File: src/rtl/chronos_pkg.sv
// Shared chronos configuration constants: register word map, reset defaults and
// the commit FSM state type used by tile_cfg_regs.
package chronos_pkg;

    localparam logic [7:0] ADDR_VERSION    = 8'h00;
    localparam logic [7:0] ADDR_CTRL       = 8'h01;
    localparam logic [7:0] ADDR_LOG_MASK   = 8'h02;
    localparam logic [7:0] ADDR_STATS_MASK = 8'h03;
    localparam logic [7:0] ADDR_GVT_PERIOD = 8'h04;
    localparam logic [7:0] ADDR_CQ_BASE    = 8'h10;

    localparam int CTRL_COMMIT_BIT = 0;
    localparam int CTRL_ERR_BIT    = 1;

    localparam logic       LOG_MASK_RESET_BIT   = 1'b0;
    localparam logic       STATS_MASK_RESET_BIT = 1'b1;
    localparam logic [3:0] GVT_PERIOD_RESET     = 4'd5;

    typedef enum logic [1:0] {
        ST_IDLE,
        ST_DRAIN,
        ST_APPLY
    } cfg_state_t;

endpackage

File: src/rtl/tile_cfg_regs_if.sv
// Configuration bus: write channel with ready, read channel answered one cycle later.
interface cfg_if;
    logic        cfg_wvalid;
    logic        cfg_wready;
    logic [7:0]  cfg_waddr;
    logic [31:0] cfg_wdata;
    logic        cfg_arvalid;
    logic [7:0]  cfg_araddr;
    logic        cfg_rvalid;
    logic [31:0] cfg_rdata;

    modport master (
        output cfg_wvalid, cfg_waddr, cfg_wdata, cfg_arvalid, cfg_araddr,
        input  cfg_wready, cfg_rvalid, cfg_rdata
    );

    modport slave (
        input  cfg_wvalid, cfg_waddr, cfg_wdata, cfg_arvalid, cfg_araddr,
        output cfg_wready, cfg_rvalid, cfg_rdata
    );
endinterface

File: src/rtl/cfg_quiesce_timer.sv
// Saturating drain timer: cleared and armed by start, disarmed by ack or when it
// reaches TIMEOUT-1, which it flags on timeout.
module cfg_quiesce_timer #(
    parameter int TIMEOUT = 1024
) (
    input  logic clk,
    input  logic rstn,
    input  logic start,
    input  logic ack,
    output logic timeout
);
    localparam int              CW   = (TIMEOUT > 2) ? $clog2(TIMEOUT) : 1;
    localparam logic [CW-1:0]   LAST = CW'(TIMEOUT - 1);

    logic [CW-1:0] cnt_q, cnt_d;
    logic          active_q, active_d;

    assign timeout = active_q && (cnt_q == LAST);

    // NOTE: every variable gets its default first so no path leaves it unassigned (no latch).
    always_comb begin
        cnt_d    = cnt_q;
        active_d = active_q;
        if (start) begin
            cnt_d    = '0;
            active_d = 1'b1;
        end else if (active_q) begin
            if (ack || timeout) active_d = 1'b0;
            else if (cnt_q != LAST) cnt_d = cnt_q + CW'(1);
        end
    end

    // NOTE: sequential state uses non-blocking assignments only.
    always_ff @(posedge clk or negedge rstn) begin
        if (!rstn) begin
            cnt_q    <= '0;
            active_q <= 1'b0;
        end else begin
            cnt_q    <= cnt_d;
            active_q <= active_d;
        end
    end
endmodule

File: src/rtl/tile_cfg_regs.sv
// Per-tile configuration registers with quiesce-and-commit update of live values.
// Define CFG_SHADOW_EN to stage writes in shadow registers applied on commit.
module tile_cfg_regs
    import chronos_pkg::*;
#(
    parameter int N_TILES           = 2,
    parameter int LOG_CQ_SLICE_SIZE = 7,
    parameter int CFG_VERSION       = 10,
    parameter int QUIESCE_TIMEOUT   = 1024
) (
    input  logic                                        clk,
    input  logic                                        rstn,
    cfg_if.slave                                        cfg,
    output logic                                        quiesce_req,
    input  logic                                        quiesce_ack,
    output logic [N_TILES-1:0]                          log_mask,
    output logic [N_TILES-1:0]                          stats_mask,
    output logic [3:0]                                  gvt_log_period,
    output logic [N_TILES*(LOG_CQ_SLICE_SIZE+1)-1:0]    cq_limit,
    output logic                                        cfg_updated
);
    localparam int             CQW    = LOG_CQ_SLICE_SIZE + 1;
    localparam logic [CQW-1:0] CQ_MAX = {1'b1, {LOG_CQ_SLICE_SIZE{1'b0}}};

    function automatic logic [CQW-1:0] clamp_cq(input logic [31:0] v);
        if (v == 32'd0) return CQW'(1);
        if (v > 32'(CQ_MAX)) return CQ_MAX;
        return v[CQW-1:0];
    endfunction

    cfg_state_t state_q, state_d;
    logic wready_q, rvalid_q, err_q, upd_q;
    logic [31:0] rdata_q, rd_data;
    logic tmr_start, tmr_timeout, commit, wr_fire, upd_d;

    logic [N_TILES-1:0] log_q, stats_q, rv_log, rv_stats, wr_log, wr_stats;
    logic [3:0]         gvt_q, rv_gvt, wr_gvt;
    logic [CQW-1:0]     cq_q [N_TILES];
    logic [CQW-1:0]     rv_cq [N_TILES];
    logic [CQW-1:0]     wr_cq [N_TILES];

    assign wr_fire = cfg.cfg_wvalid && wready_q;

`ifdef CFG_SHADOW_EN
    logic [N_TILES-1:0] sh_log_q, sh_stats_q;
    logic [3:0]         sh_gvt_q;
    logic [CQW-1:0]     sh_cq_q [N_TILES];

    assign rv_log   = sh_log_q;
    assign rv_stats = sh_stats_q;
    assign rv_gvt   = sh_gvt_q;
    assign rv_cq    = sh_cq_q;
    assign commit   = wr_fire && (cfg.cfg_waddr == ADDR_CTRL) && cfg.cfg_wdata[CTRL_COMMIT_BIT];
    assign upd_d    = (state_q == ST_APPLY);

    always_ff @(posedge clk or negedge rstn) begin
        if (!rstn) begin
            sh_log_q   <= {N_TILES{LOG_MASK_RESET_BIT}};
            sh_stats_q <= {N_TILES{STATS_MASK_RESET_BIT}};
            sh_gvt_q   <= GVT_PERIOD_RESET;
            for (int t = 0; t < N_TILES; t++) sh_cq_q[t] <= CQ_MAX;
        end else begin
            sh_log_q   <= wr_log;
            sh_stats_q <= wr_stats;
            sh_gvt_q   <= wr_gvt;
            for (int t = 0; t < N_TILES; t++) sh_cq_q[t] <= wr_cq[t];
        end
    end
`else
    assign rv_log   = log_q;
    assign rv_stats = stats_q;
    assign rv_gvt   = gvt_q;
    assign rv_cq    = cq_q;
    assign commit   = 1'b0;
    assign upd_d    = wr_fire && ((cfg.cfg_waddr == ADDR_LOG_MASK) ||
                                  (cfg.cfg_waddr == ADDR_STATS_MASK) ||
                                  (cfg.cfg_waddr == ADDR_GVT_PERIOD) ||
                                  ((cfg.cfg_waddr >= ADDR_CQ_BASE) &&
                                   (cfg.cfg_waddr <  ADDR_CQ_BASE + 8'(N_TILES))));
`endif

    always_comb begin
        wr_log   = rv_log;
        wr_stats = rv_stats;
        wr_gvt   = rv_gvt;
        for (int t = 0; t < N_TILES; t++) wr_cq[t] = rv_cq[t];
        if (wr_fire) begin
            case (cfg.cfg_waddr)
                ADDR_LOG_MASK:   wr_log   = cfg.cfg_wdata[N_TILES-1:0];
                ADDR_STATS_MASK: wr_stats = cfg.cfg_wdata[N_TILES-1:0];
                ADDR_GVT_PERIOD: wr_gvt   = cfg.cfg_wdata[3:0];
                default: ;
            endcase
            for (int t = 0; t < N_TILES; t++)
                if (cfg.cfg_waddr == ADDR_CQ_BASE + 8'(t)) wr_cq[t] = clamp_cq(cfg.cfg_wdata);
        end
    end

    // Reads see register values before any same-cycle write lands.
    always_comb begin
        rd_data = '0;
        case (cfg.cfg_araddr)
            ADDR_VERSION:    rd_data = 32'(CFG_VERSION);
            ADDR_CTRL:       rd_data = {30'd0, err_q, (state_q != ST_IDLE)};
            ADDR_LOG_MASK:   rd_data = 32'(rv_log);
            ADDR_STATS_MASK: rd_data = 32'(rv_stats);
            ADDR_GVT_PERIOD: rd_data = 32'(rv_gvt);
            default: ;
        endcase
        for (int t = 0; t < N_TILES; t++)
            if (cfg.cfg_araddr == ADDR_CQ_BASE + 8'(t)) rd_data = 32'(rv_cq[t]);
    end

    always_comb begin
        state_d   = state_q;
        tmr_start = 1'b0;
        case (state_q)
            ST_IDLE: if (commit) begin
                state_d   = ST_DRAIN;
                tmr_start = 1'b1;
            end
            ST_DRAIN: begin
                if (quiesce_ack)      state_d = ST_APPLY;
                else if (tmr_timeout) state_d = ST_IDLE;
            end
            ST_APPLY: state_d = ST_IDLE;
            default:  state_d = ST_IDLE;
        endcase
    end

    cfg_quiesce_timer #(.TIMEOUT(QUIESCE_TIMEOUT)) u_timer (
        .clk     (clk),
        .rstn    (rstn),
        .start   (tmr_start),
        .ack     (quiesce_ack && (state_q == ST_DRAIN)),
        .timeout (tmr_timeout)
    );

    // NOTE: memory-like arrays are reset here on purpose: every cq_limit has a defined power-up value.
    always_ff @(posedge clk or negedge rstn) begin
        if (!rstn) begin
            state_q  <= ST_IDLE;
            wready_q <= 1'b0;
            rvalid_q <= 1'b0;
            rdata_q  <= '0;
            err_q    <= 1'b0;
            upd_q    <= 1'b0;
            log_q    <= {N_TILES{LOG_MASK_RESET_BIT}};
            stats_q  <= {N_TILES{STATS_MASK_RESET_BIT}};
            gvt_q    <= GVT_PERIOD_RESET;
            for (int t = 0; t < N_TILES; t++) cq_q[t] <= CQ_MAX;
        end else begin
            state_q  <= state_d;
            wready_q <= (state_d == ST_IDLE);
            rvalid_q <= cfg.cfg_arvalid;
            if (cfg.cfg_arvalid) rdata_q <= rd_data;
            upd_q    <= upd_d;
            if ((state_q == ST_DRAIN) && tmr_timeout && !quiesce_ack)
                err_q <= 1'b1;
            else if (wr_fire && (cfg.cfg_waddr == ADDR_CTRL) && cfg.cfg_wdata[CTRL_ERR_BIT])
                err_q <= 1'b0;
`ifdef CFG_SHADOW_EN
            if (state_q == ST_APPLY) begin
                log_q   <= rv_log;
                stats_q <= rv_stats;
                gvt_q   <= rv_gvt;
                for (int t = 0; t < N_TILES; t++) cq_q[t] <= rv_cq[t];
            end
`else
            log_q   <= wr_log;
            stats_q <= wr_stats;
            gvt_q   <= wr_gvt;
            for (int t = 0; t < N_TILES; t++) cq_q[t] <= wr_cq[t];
`endif
        end
    end

    // Decoded from the state register so an asynchronous reset drops it at once.
    assign quiesce_req    = (state_q == ST_DRAIN);
    assign cfg.cfg_wready = wready_q;
    assign cfg.cfg_rvalid = rvalid_q;
    assign cfg.cfg_rdata  = rdata_q;
    assign log_mask       = log_q;
    assign stats_mask     = stats_q;
    assign gvt_log_period = gvt_q;
    assign cfg_updated    = upd_q;

    for (genvar t = 0; t < N_TILES; t++) begin : g_cq
        assign cq_limit[t*CQW +: CQW] = cq_q[t];
    end
endmodule

File: src/flat_wrapper.sv
// flat-port wrapper written by rule: the top's interface ports become plain ports
module tile_cfg_regs_flat import chronos_pkg::*;
#(
    parameter int N_TILES           = 2,
    parameter int LOG_CQ_SLICE_SIZE = 7,
    parameter int CFG_VERSION       = 10,
    parameter int QUIESCE_TIMEOUT   = 1024
)
  (clk, rstn, quiesce_req, quiesce_ack, log_mask, stats_mask, gvt_log_period, cq_limit, cfg_updated, cfg_cfg_wvalid, cfg_cfg_waddr, cfg_cfg_wdata, cfg_cfg_arvalid, cfg_cfg_araddr, cfg_cfg_wready, cfg_cfg_rvalid, cfg_cfg_rdata);
  cfg_if cfg_i ();
  input  logic clk;
  input  logic rstn;
  output logic quiesce_req;
  input  logic quiesce_ack;
  output logic [N_TILES-1:0] log_mask;
  output logic [N_TILES-1:0] stats_mask;
  output logic [3:0] gvt_log_period;
  output logic [N_TILES*(LOG_CQ_SLICE_SIZE+1)-1:0] cq_limit;
  output logic cfg_updated;
  input wire logic [$bits(cfg_i.cfg_wvalid)-1:0] cfg_cfg_wvalid;
  input wire logic [$bits(cfg_i.cfg_waddr)-1:0] cfg_cfg_waddr;
  input wire logic [$bits(cfg_i.cfg_wdata)-1:0] cfg_cfg_wdata;
  input wire logic [$bits(cfg_i.cfg_arvalid)-1:0] cfg_cfg_arvalid;
  input wire logic [$bits(cfg_i.cfg_araddr)-1:0] cfg_cfg_araddr;
  output wire logic [$bits(cfg_i.cfg_wready)-1:0] cfg_cfg_wready;
  output wire logic [$bits(cfg_i.cfg_rvalid)-1:0] cfg_cfg_rvalid;
  output wire logic [$bits(cfg_i.cfg_rdata)-1:0] cfg_cfg_rdata;
  assign cfg_i.cfg_wvalid = cfg_cfg_wvalid;
  assign cfg_i.cfg_waddr = cfg_cfg_waddr;
  assign cfg_i.cfg_wdata = cfg_cfg_wdata;
  assign cfg_i.cfg_arvalid = cfg_cfg_arvalid;
  assign cfg_i.cfg_araddr = cfg_cfg_araddr;
  assign cfg_cfg_wready = cfg_i.cfg_wready;
  assign cfg_cfg_rvalid = cfg_i.cfg_rvalid;
  assign cfg_cfg_rdata = cfg_i.cfg_rdata;
  tile_cfg_regs #(.N_TILES(N_TILES), .LOG_CQ_SLICE_SIZE(LOG_CQ_SLICE_SIZE), .CFG_VERSION(CFG_VERSION), .QUIESCE_TIMEOUT(QUIESCE_TIMEOUT)) u_core (.clk(clk), .rstn(rstn), .cfg(cfg_i), .quiesce_req(quiesce_req), .quiesce_ack(quiesce_ack), .log_mask(log_mask), .stats_mask(stats_mask), .gvt_log_period(gvt_log_period), .cq_limit(cq_limit), .cfg_updated(cfg_updated));
endmodule
File: config.mk
export PLATFORM = ihp-sg13g2
export DESIGN_NAME = tile_cfg_regs_flat
export DESIGN_NICKNAME = d
export VERILOG_FILES = /design/src/rtl/chronos_pkg.sv /design/src/rtl/tile_cfg_regs_if.sv /design/src/rtl/cfg_quiesce_timer.sv /design/src/rtl/tile_cfg_regs.sv /design/src/flat_wrapper.sv
export SDC_FILE = /design/constraint.sdc
export NUM_CORES = 1
export LEC_CHECK = 0
export ABC_AREA = 1
export BUFFER_PORTS_ARGS = -buffer_cell sg13g2_buf_2
export CORE_ASPECT_RATIO = 0.6
export CORE_MARGIN = 22
export CORE_UTILIZATION = 45
export CTS_BUF_LIST = sg13g2_buf_8 sg13g2_buf_16
export DETAILED_ROUTE_END_ITERATION = 7
export HOLD_SLACK_MARGIN = 0.03
export PLACE_DENSITY = 0.75
export SLEW_MARGIN = 0
export SYNTH_ARGS = -nofsm -noshare
export SYNTH_HDL_FRONTEND = slang
export SYNTH_SLANG_ARGS = --single-unit
File: constraint.sdc
create_clock -name clk -period 1.8 [get_ports clk]
set_clock_uncertainty 0.2 [all_clocks]
set_input_delay 0.36 -clock clk [delete_from_list [all_inputs] [get_ports clk]]
set_output_delay 0.36 -clock clk [all_outputs]
set_load 0.1 [all_outputs]
==> flow_summary.yaml, run 1 <==
outcome:
  status: "finished clean"
cts:
  clk_pin_slew_ns: 0.03
  numCtsBuffers: 9
  tritoncts: "built"
  cts_root_buf: "buf_8"
  clock_latency_ns: 0.18
  cts_resized: 0
  h-tree-depth: 3
  cts.path.max_buffers: 2
  holdBufCountCts: 0
  clock-sinks: 49
  postCtsSetupRepairBufs: 0
die:
  rows: 20
  core_area_um2: 9834
  start_util_pct: 46.57
  io_pins: 113
  taps: 0
  die-area_um2: 21280
  die_y_um: 122.1
  die_width_um: 174.2
critical_path:
  crit_required_ns: 1.64
  crit_type: "reg2reg"
  arrival_ns: 1.42
  r2r_start: "u_core.u_timer.cnt_q[0]"
  worstSetupStartpointType: "register"
  endpoint_kind: "register"
  cp_max_fo: 8
  r2r_cells: 8
  startpoint: "u_core.u_timer.cnt_q[0]"
logic_synthesis:
  yosysSeqAreaShare_pct: 52.42
  syn_area_um2: 4580
  synth_cell_type_count: 25
  synth-main-ff-cell: "dfrbpq_1"
  synth_top_area_share_pct: 52.42
  yosys.area.top_type: "dfrbpq_1"
  ys_ff_latch: 49
  synth_area_leaders: "dfrbpq_1 (52%), nand2_1 (9.7%), nor2_1 (7.8%), a21oi_1 (4.6%), nand3_1 (4.2%)"
  synth_area_per_cell_um2: 14.54
  synth_cells: 315
  yosys-top-cells-count: "nand2_1 (61), dfrbpq_1 (49), nor2_1 (49)"
  synth_most_common_cell: "nand2_1"
  ys_warn_count: 1
placement:
  dp_slack_ns: 0.1104
  hpwl_mm: 9.345
  io_buffers: 88
  place.gp.congestion: 0.5785
grt:
  grt_first_pass_wirelength_mm: 17.30
  grt_max_degree: 9
  grtUsageTotal_pct: 7.401
  grt_overflow_total: 0
  antenna_found_initial: 0
  grt_pass1_vias: 2601
routing:
  viasPerCell: 5.397
  wl_mm: 11.17
  antenna_left: 0
  first_iter_violations: 88
  drt-pass1-iter-count: 4
  drc: 0
  routedWlPerCell_um: 26.10
  via_count: 2310
timing:
  post-route-period-util_pct: 87.54
  hold_ws_ns: 0.09075
  setup_viol: 0
  worst_slew_pin_slew_ns: 0.3104
  fin_ws_ns: 0.2243
  drv_fanout: 0
  finalSetupTns_ns: 0
  finalCriticalPeriod_ns: 1.576
  max_clock_freq_ghz: 0.6346
  grt_setup_unrepaired: "false"
  relSlewSlack_pct: 87.62
  drv_slew: 0
  finalHoldViolCount: 0
worst_hold_path:
  whs_path_depth: 2
  hold_path_class: "reg2reg"
  holdCritStartpoint: "u_core.gvt_log_period[0]"
layout:
  n_fill_cell: 556
  n_antenna_cell: 0
  area_growth_pct: 24.13
  post-route-util_pct: 57.80
  nets: 476
  drive_above_1_share_pct: 25.00
pwr:
  leakagePower_nw: 286.8
  pwr_density_cell_nw_per_um2: 457.6
  ir_drop_mv: 10.25
  total_power_mw: 2.601
job:
  drv_cap: 0
[worst max-delay path: stages (launching register included)]
cell and delay [ns]:
dfrbpq_1 0.22, nand3_1 0.15, nor2b_2 0.11, nand3_1 0.15
nor2b_2 0.10, nand3b_1 0.09, buf_1 0.17, nand2_2 0.14
xnor2_1 0.11
[registers in the layout, indices dropped and copies added, names as in the netlist, 2 cells and up]
signal / cells
u_core.gvt_log_period: 4
u_core.state_q: 2
u_core.cfg.cfg_rdata: 8
u_core.stats_mask: 2
u_core.log_mask: 2
u_core.u_timer.cnt_q: 10
u_core.cq_limit: 16
[cell type report]
class	instances	area, um2	share of cell area, %
Inverter	27	148.8	2.617
Tie cell	24	174.2	3.064
Sequential cell	49	2400	42.23
Clock buffer	9	212.3	3.734
Multi-Input combinational cell	209	1796	31.60
Timing Repair Buffer	103	914.5	16.09
Clock inverter	7	38.10	0.6703
[final timing paths]
kind | to | slack, ns
min | u_core.gvt_log_period[0] | 0.09
min in group asynchronous | u_core.cq_limit[15] | 0.21
min reg2reg | u_core.gvt_log_period[0] | 0.09
max reg2reg | u_core.u_timer.cnt_q[0] | 0.22
max in group asynchronous | u_core.cfg.cfg_rdata[2] | 0.77
max | u_core.u_timer.cnt_q[0] | 0.22
[cells in the final DEF (no fill, tap or decap), types with 2 or more instances in the layout]
cell type  count
dfrbpq_1      49
buf_8          9
nand2b_1       2
nor2b_1        2
buf_1         14
nor4_1         2
a22oi_1        8
nand3_1       21
nor2b_2        2
a21oi_1       23
o21ai_1       14
nand4_1        2
xnor2_1        5
buf_2         88
tielo         24
nand2_1       61
inv_1         33
xor2_1         2
nor2_2         5
mux2_1         2
nor3_1         7
nor2_1        49
[stage by stage]
step	instance area, um2	instances
floorplan	4746	338
global placement	5434	412
detailed placement	5434	412
CTS	5685	428
global route	5685	428
finish	5685	428
[cells by family (layout without fill, tap and decap cells)]
logic type      Yosys count  count (layout)  synth area share, %
simple gates            155             155                26.98
compound gates           45              45                9.225
xor+xnor                  7               7                2.219
buf+inv                  56             146                8.202
flops                    49              49                52.42
other cells               1              24               0.1585
mux                       2               2               0.7924
[layer usage]
metal | share of wire (%) | track usage, % | wire (um)
Metal3 | 49 | 12.75 | 5522
Metal2 | 48 | 17.41 | 5398
Metal4 | 2.1 | 0.1129 | 234
Metal5 | 0.13 | 0 | 15
[report_power, final]
part | total (mW) | switching, mW | internal (mW)
Sequential | 1.53 | 0.0207 | 1.51
Combinational | 0.405 | 0.330 | 0.0755
Clock | 0.662 | 0.282 | 0.380
(Power assumes the default switching activity.)
==> inputs of run 2 (changes only) <==
Settings changed: CORE_UTILIZATION 45 to 48, PLACE_DENSITY 0.75 to 0.79.
==> run 2 against run 1 <==
Net effect: utilization increased by 5.0 points; combinational power about the same; final area decreased by 0.16%; register-to-register slack improved by 0.05 ns; highest routed layer unchanged; via count decreased by 2.2%; largest power group unchanged; worst hold slack got worse by 0.0019 ns; routed wire length decreased by 3.1%; sequential share of layout area increased by 0.068 points.
==> flow_summary.yaml, run 2 (synthesis gave the netlist of run 1 again) <==
grt:
  antenna_found_initial: 0
  grt_max_degree: 9
  grt_pass1_vias: 2502
  grt_first_pass_wirelength_mm: 16.44
  grtUsageTotal_pct: 7.289
  grt_overflow_total: 0
timing:
  grt_setup_unrepaired: "false"
  worst_slew_pin_slew_ns: 0.2779
  finalHoldViolCount: 0
  drv_fanout: 0
  hold_ws_ns: 0.08881
  finalCriticalPeriod_ns: 1.523
  max_clock_freq_ghz: 0.6565
  finalSetupTns_ns: 0
  post-route-period-util_pct: 84.62
  fin_ws_ns: 0.2768
  setup_viol: 0
  drv_slew: 0
  relSlewSlack_pct: 88.92
routing:
  wl_mm: 10.83
  first_iter_violations: 109
  wl_metal4_um: 63
  drt-pass1-iter-count: 4
  metal2_length_mm: 5.304
  routed-wl-metal3_mm: 5.452
  routedWlPerCell_um: 25.35
  viasPerCell: 5.290
  via_count: 2259
  antenna_left: 0
  drc: 0
die:
  die_y_um: 119.7
  core_area_um2: 9032
  taps: 0
  rows: 19
  die_width_um: 170.1
  start_util_pct: 50.70
  die-area_um2: 20350
  io_pins: 113
critical_path:
  crit_family: "simple AND/OR/NAND/NOR gates"
  crit_top_cell: "nand3_1"
  cp_slowest_cell: "dfrbpq_1"
  slowest_delay_ns: 0.23
  worstSetupStartpointType: "register"
  crit_required_ns: 1.66
  arrival_ns: 1.38
  crit_type: "reg2reg"
  reg2reg_to: "u_core.u_timer.cnt_q[5]"
  rrSetupSlack_ns: 0.28
  r2r_start: "u_core.u_timer.cnt_q[0]"
  worstPathCellList: "nand3_1 -> nor2b_2 -> nand3_1 -> nor2b_2 -> nand3b_1 -> buf_1 -> nand3_1 -> nand2_1"
  cp_max_fo: 6
  cp.buffers_inverters: 1
  r2r_cells: 8
  endpoint_kind: "register"
layout:
  multi_input_area_um2: 1796
  drive_above_1_share_pct: 25.53
  stdcell_count: 427
  area_growth_pct: 23.93
  final_common_cell: "buf_2"
  largest_register_ffs: 16
  mostFrequentLayoutCells: "buf_2 (91), nand2_1 (61), nor2_1 (49), dfrbpq_1 (49), inv_1 (33)"
  n_antenna_cell: 0
  layout.area.seq_um2: 2400
  n_fill_cell: 505
  nets: 475
cts:
  clock-sinks: 49
  clk_pin_slew_ns: 0.03
  cts_resized: 0
  h-tree-depth: 3
  cts_root_buf: "buf_8"
  numCtsBuffers: 9
  holdBufCountCts: 0
  cts.path.max_buffers: 2
  tritoncts: "built"
  postCtsSetupRepairBufs: 0
  clock_latency_ns: 0.18
placement:
  place.gp.congestion: 0.5464
  hpwl_mm: 9.188
  io_buffers: 88
  dpl.cell_count: 411
  dp_slack_ns: 0.1276
outcome:
  status: "finished clean"
pwr:
  pwr_density_cell_nw_per_um2: 457.7
  leakagePower_nw: 232.9
  ir_drop_mv: 8.713
worst_hold_path:
  hold_path_class: "reg2reg"
  min_to: "u_core.gvt_log_period[2]"
  whs_path_depth: 2
  holdCritStartpoint: "u_core.gvt_log_period[2]"
job:
  drv_cap: 0
## run 2: cell types whose count changed in the layout (fill, tap and decap cells not counted)
cell,delta
buf_1,-3
buf_2,+3
buf_4,-1
## run 2: worst max path at each step
stage,start,end,slack (ns),cells after the start
3_3_place_gp,cfg_cfg_waddr[5],u_core.stats_mask[1],0.22,6
5_1_grt,u_core.u_timer.cnt_q[0],u_core.u_timer.cnt_q[5],0.13,8
6_report,u_core.u_timer.cnt_q[0],u_core.u_timer.cnt_q[5],0.28,8
4_1_cts,u_core.u_timer.cnt_q[0],u_core.u_timer.cnt_q[5],0.26,8
2_1_floorplan,u_core.state_q[0],u_core.err_q,0.34,5
3_5_place_dp,cfg_cfg_waddr[3],u_core.cq_limit[13],0.13,7
## run 2: report_power, final
group,internal (mW),switching (mW)
clock,0.380,0.278
sequential,1.51,0.0201
combinational,0.0751,0.332
## run 2: cell type report
type	count	share of cell area (%)
clock buffers	9	3.740
clock inverters	7	0.6714
inverters	27	2.621
multi-input cells	209	31.65
flip-flops and latches	49	42.30
tie cells	24	3.069
repair buffers	102	15.95
## run 2: worst min-delay path: stages, from the launching register on
cell      delay, ns
dfrbpq_1       0.18
nand2_1        0.04
o21ai_1        0.04
## run 2: per-layer routing
metal / part of all wire (%) / vias up / GRT usage, %
Metal5: 0.037 / - / 0
Metal4: 0.58 / 2 / 0
Metal3: 50 / 16 / 13.28
Metal2: 49 / 1009 / 16.19
Metal1: - / 1232 / -
## run 2: metrics by stage
step	utilization [%]	cell area (um2)	total power, mW
after CTS	62.84	5675	2.601
final	62.84	5675	2.598
after detailed placement	60.06	5425	1.951
after global routing	62.84	5675	2.670
after floorplan	-	4746	1.846
after global placement	60.06	5425	1.946
==> inputs of run 3 (changes only) <==
Settings changed: CORE_UTILIZATION 48 to 45, PLACE_DENSITY 0.79 to 0.78.
Clock period 1.8 ns to 1.3 ns, I/O delays scaled along.
==> run 3 against run 2 <==
Net effect: via count rose by 5.5%; critical endpoint is now u_core.u_timer.active_q; total power rose by 39%; sequential share of layout area fell by 3.3 points; combinational power rose by 43%; the run now ends with setup timing unresolved.
==> flow_summary.yaml, run 3 (synthesis gave the netlist of run 1 again) <==
timing:
  post-route-period-util_pct: 104.9
  relSlewSlack_pct: 91.02
  drv_slew: 0
  max_clock_freq_ghz: 0.7334
  grt_setup_unrepaired: "true"
  fin_ws_ns: -0.06347
  finalHoldViolCount: 0
  drv_fanout: 0
  finalCriticalPeriod_ns: 1.363
  worst_slew_pin_slew_ns: 0.2251
  hold_ws_ns: 0.09300
  setup_viol: 12
layout:
  n_antenna_cell: 0
  largest_register_ffs: 16
  post-route-util_pct: 62.69
  area_growth_pct: 34.63
  n_fill_cell: 508
  nets: 519
  mostFrequentLayoutCells: "buf_2 (95), nand2_1 (57), nor2_1 (48), dfrbpq_1 (48), buf_1 (41)"
  drive_above_1_share_pct: 28.24
  final_common_cell: "buf_2"
routing:
  viasPerCell: 5.059
  wl_mm: 11.33
  routed-wl-metal3_mm: 5.134
  antenna_left: 0
  metal2_length_mm: 6.110
  wl_metal4_um: 82
  drt-pass1-iter-count: 4
  drc: 0
  routedWlPerCell_um: 24.05
  via_count: 2383
  first_iter_violations: 95
critical_path:
  startpoint: "u_core.u_timer.cnt_q[2]"
  crit_family: "simple AND/OR/NAND/NOR gates"
  rrSetupSlack_ns: -0.06
  cp_max_fo: 8
  cp_num_cells: 9
  worstSetupStartpointType: "register"
  arrival_ns: 1.22
  reg2reg_to: "u_core.u_timer.active_q"
  crit_type: "reg2reg"
  r2r_cells: 9
  cp.buffers_inverters: 3
  worstPathCellList: "nand3_1 -> nor2b_2 -> nand3_1 -> nor2b_2 -> nand3b_1 -> buf_4 -> nand2_2 -> buf_1 -> inv_1"
  endpoint_kind: "register"
  slowest_delay_ns: 0.18
  timing.critical_path.to: "u_core.u_timer.active_q"
  r2r_start: "u_core.u_timer.cnt_q[2]"
  cp_slowest_cell: "dfrbpq_1"
  crit_required_ns: 1.16
grt:
  grt_overflow_total: 0
  grtUsageTotal_pct: 7.183
  grt_pass1_vias: 2629
  antenna_found_initial: 0
  grt_first_pass_wirelength_mm: 17.02
  grt_max_degree: 9
placement:
  place.gp.congestion: 0.5773
  io_buffers: 88
  hpwl_mm: 9.506
pwr:
  leakagePower_nw: 267.3
  pwr_density_cell_nw_per_um2: 583.7
  p_clk_share_pct: 24.8
  p_int_mw: 2.739
  p_sw_mw: 0.8591
  seqPwrFrac_pct: 59.0
  total_power_mw: 3.599
  ir_drop_mv: 2.615
  p_sw_share_pct: 23.87
  combPwrFrac_pct: 16.2
cts:
  cts_root_buf: "buf_8"
  tritoncts: "built"
  h-tree-depth: 3
  numCtsBuffers: 9
  clock-sinks: 49
  clk_pin_slew_ns: 0.03
  cts.path.max_buffers: 2
  clock_latency_ns: 0.17
outcome:
  status: "finished, violations left"
  violations: "setup timing"
die:
  die_width_um: 174.2
  rows: 20
  core_area_um2: 9834
  start_util_pct: 46.57
  io_pins: 113
  die_y_um: 122.1
  taps: 0
  die-area_um2: 21280
job:
  drv_cap: 0
worst_hold_path:
  hold_path_class: "reg2reg"
==> run 3: cell types whose count changed in the layout (fill, tap and decap cells not counted), sizes merged <==
cell         before  now
dlygate4sd3       0    1
buf             111  154
==> run 3: worst min path at each step <==
stage / startpoint / to / slack, ns / depth (start not counted)
floorplan: u_core.gvt_log_period[0] / u_core.gvt_log_period[0] / 0.07 / 2
global placement: u_core.gvt_log_period[0] / u_core.gvt_log_period[0] / 0.08 / 2
detailed placement: u_core.gvt_log_period[2] / u_core.gvt_log_period[2] / 0.08 / 2
CTS: quiesce_ack / u_core.state_q[1] / 0.08 / 3
global route: cfg_cfg_wdata[3] / u_core.gvt_log_period[3] / 0.09 / 2
finish: u_core.gvt_log_period[2] / u_core.gvt_log_period[2] / 0.09 / 2
==> run 3: cell type report <==
| cell class | count | area, um2 | area share, % |
|---|---|---|---|
| clock buffer | 9 | 212.3 | 3.443 |
| clock inverter | 7 | 38.10 | 0.6180 |
| inverter | 27 | 148.8 | 2.413 |
| multi-input combinational | 209 | 1847 | 29.96 |
| sequential | 49 | 2402 | 38.96 |
| tie | 24 | 174.2 | 2.825 |
| timing repair buffer | 146 | 1343 | 21.78 |
==> run 3: worst reg2reg max path, stage delays in order, from the launching register on <==
cell and delay [ns]:
dfrbpq_1 0.18, nand3_1 0.13, nor2b_2 0.09, nand3_1 0.13, nor2b_2 0.10, nand3b_1 0.10
buf_4 0.10, nand2_2 0.09, buf_1 0.10, inv_1 0.03
==> run 3: power by group through the flow <==
| stage | sequential (mW) | clock, mW | combinational, mW |
|---|---|---|---|
| floorplan | 2.32 | 0 | 0.241 |
| global placement | 2.14 | 0 | 0.570 |
| detailed placement | 2.14 | 0 | 0.575 |
| CTS | 2.13 | 0.897 | 0.578 |
| global route | 2.13 | 0.959 | 0.609 |
| finish | 2.12 | 0.892 | 0.581 |
==> run 3: metrics by stage <==
step / std cells / instance area [um2] / setup TNS [ns] / worst slack [ns]
global placement: 447 / 5790 / -0.3748 / -0.03941
detailed placement: 447 / 5790 / -1.478 / -0.08189
global route: 471 / 6165 / -1.447 / -0.1272
finish: 471 / 6165 / -0.5457 / -0.06347
CTS: 466 / 6080 / 0 / 0.002892
floorplan: 338 / 4763 / 0 / 0.002111
==> run 3: timing repair <==
| action | in CTS | in global routing |
|---|---|---|
| hold buffers | 1 | 0 |
| endpoints found under the hold margin | 1 | 0 |
| endpoints found under the setup margin | 10 | 15 |
| pin swaps | 1 | 1 |
| setup buffers | 2 | 5 |
| resized for setup | 1 | 8 |
| gates cloned | 0 | 0 |
==> run 3: metal layers <==
| layer | track usage [%] | vias to the layer above | share of wire (%) |
|---|---|---|---|
| Metal4 | 0 | 0 | 0.72 |
| Metal5 | 0 | - | 0 |
| Metal3 | 11.75 | 22 | 45 |
| Metal2 | 17.88 | 1042 | 54 |
| Metal1 | - | 1319 | - |
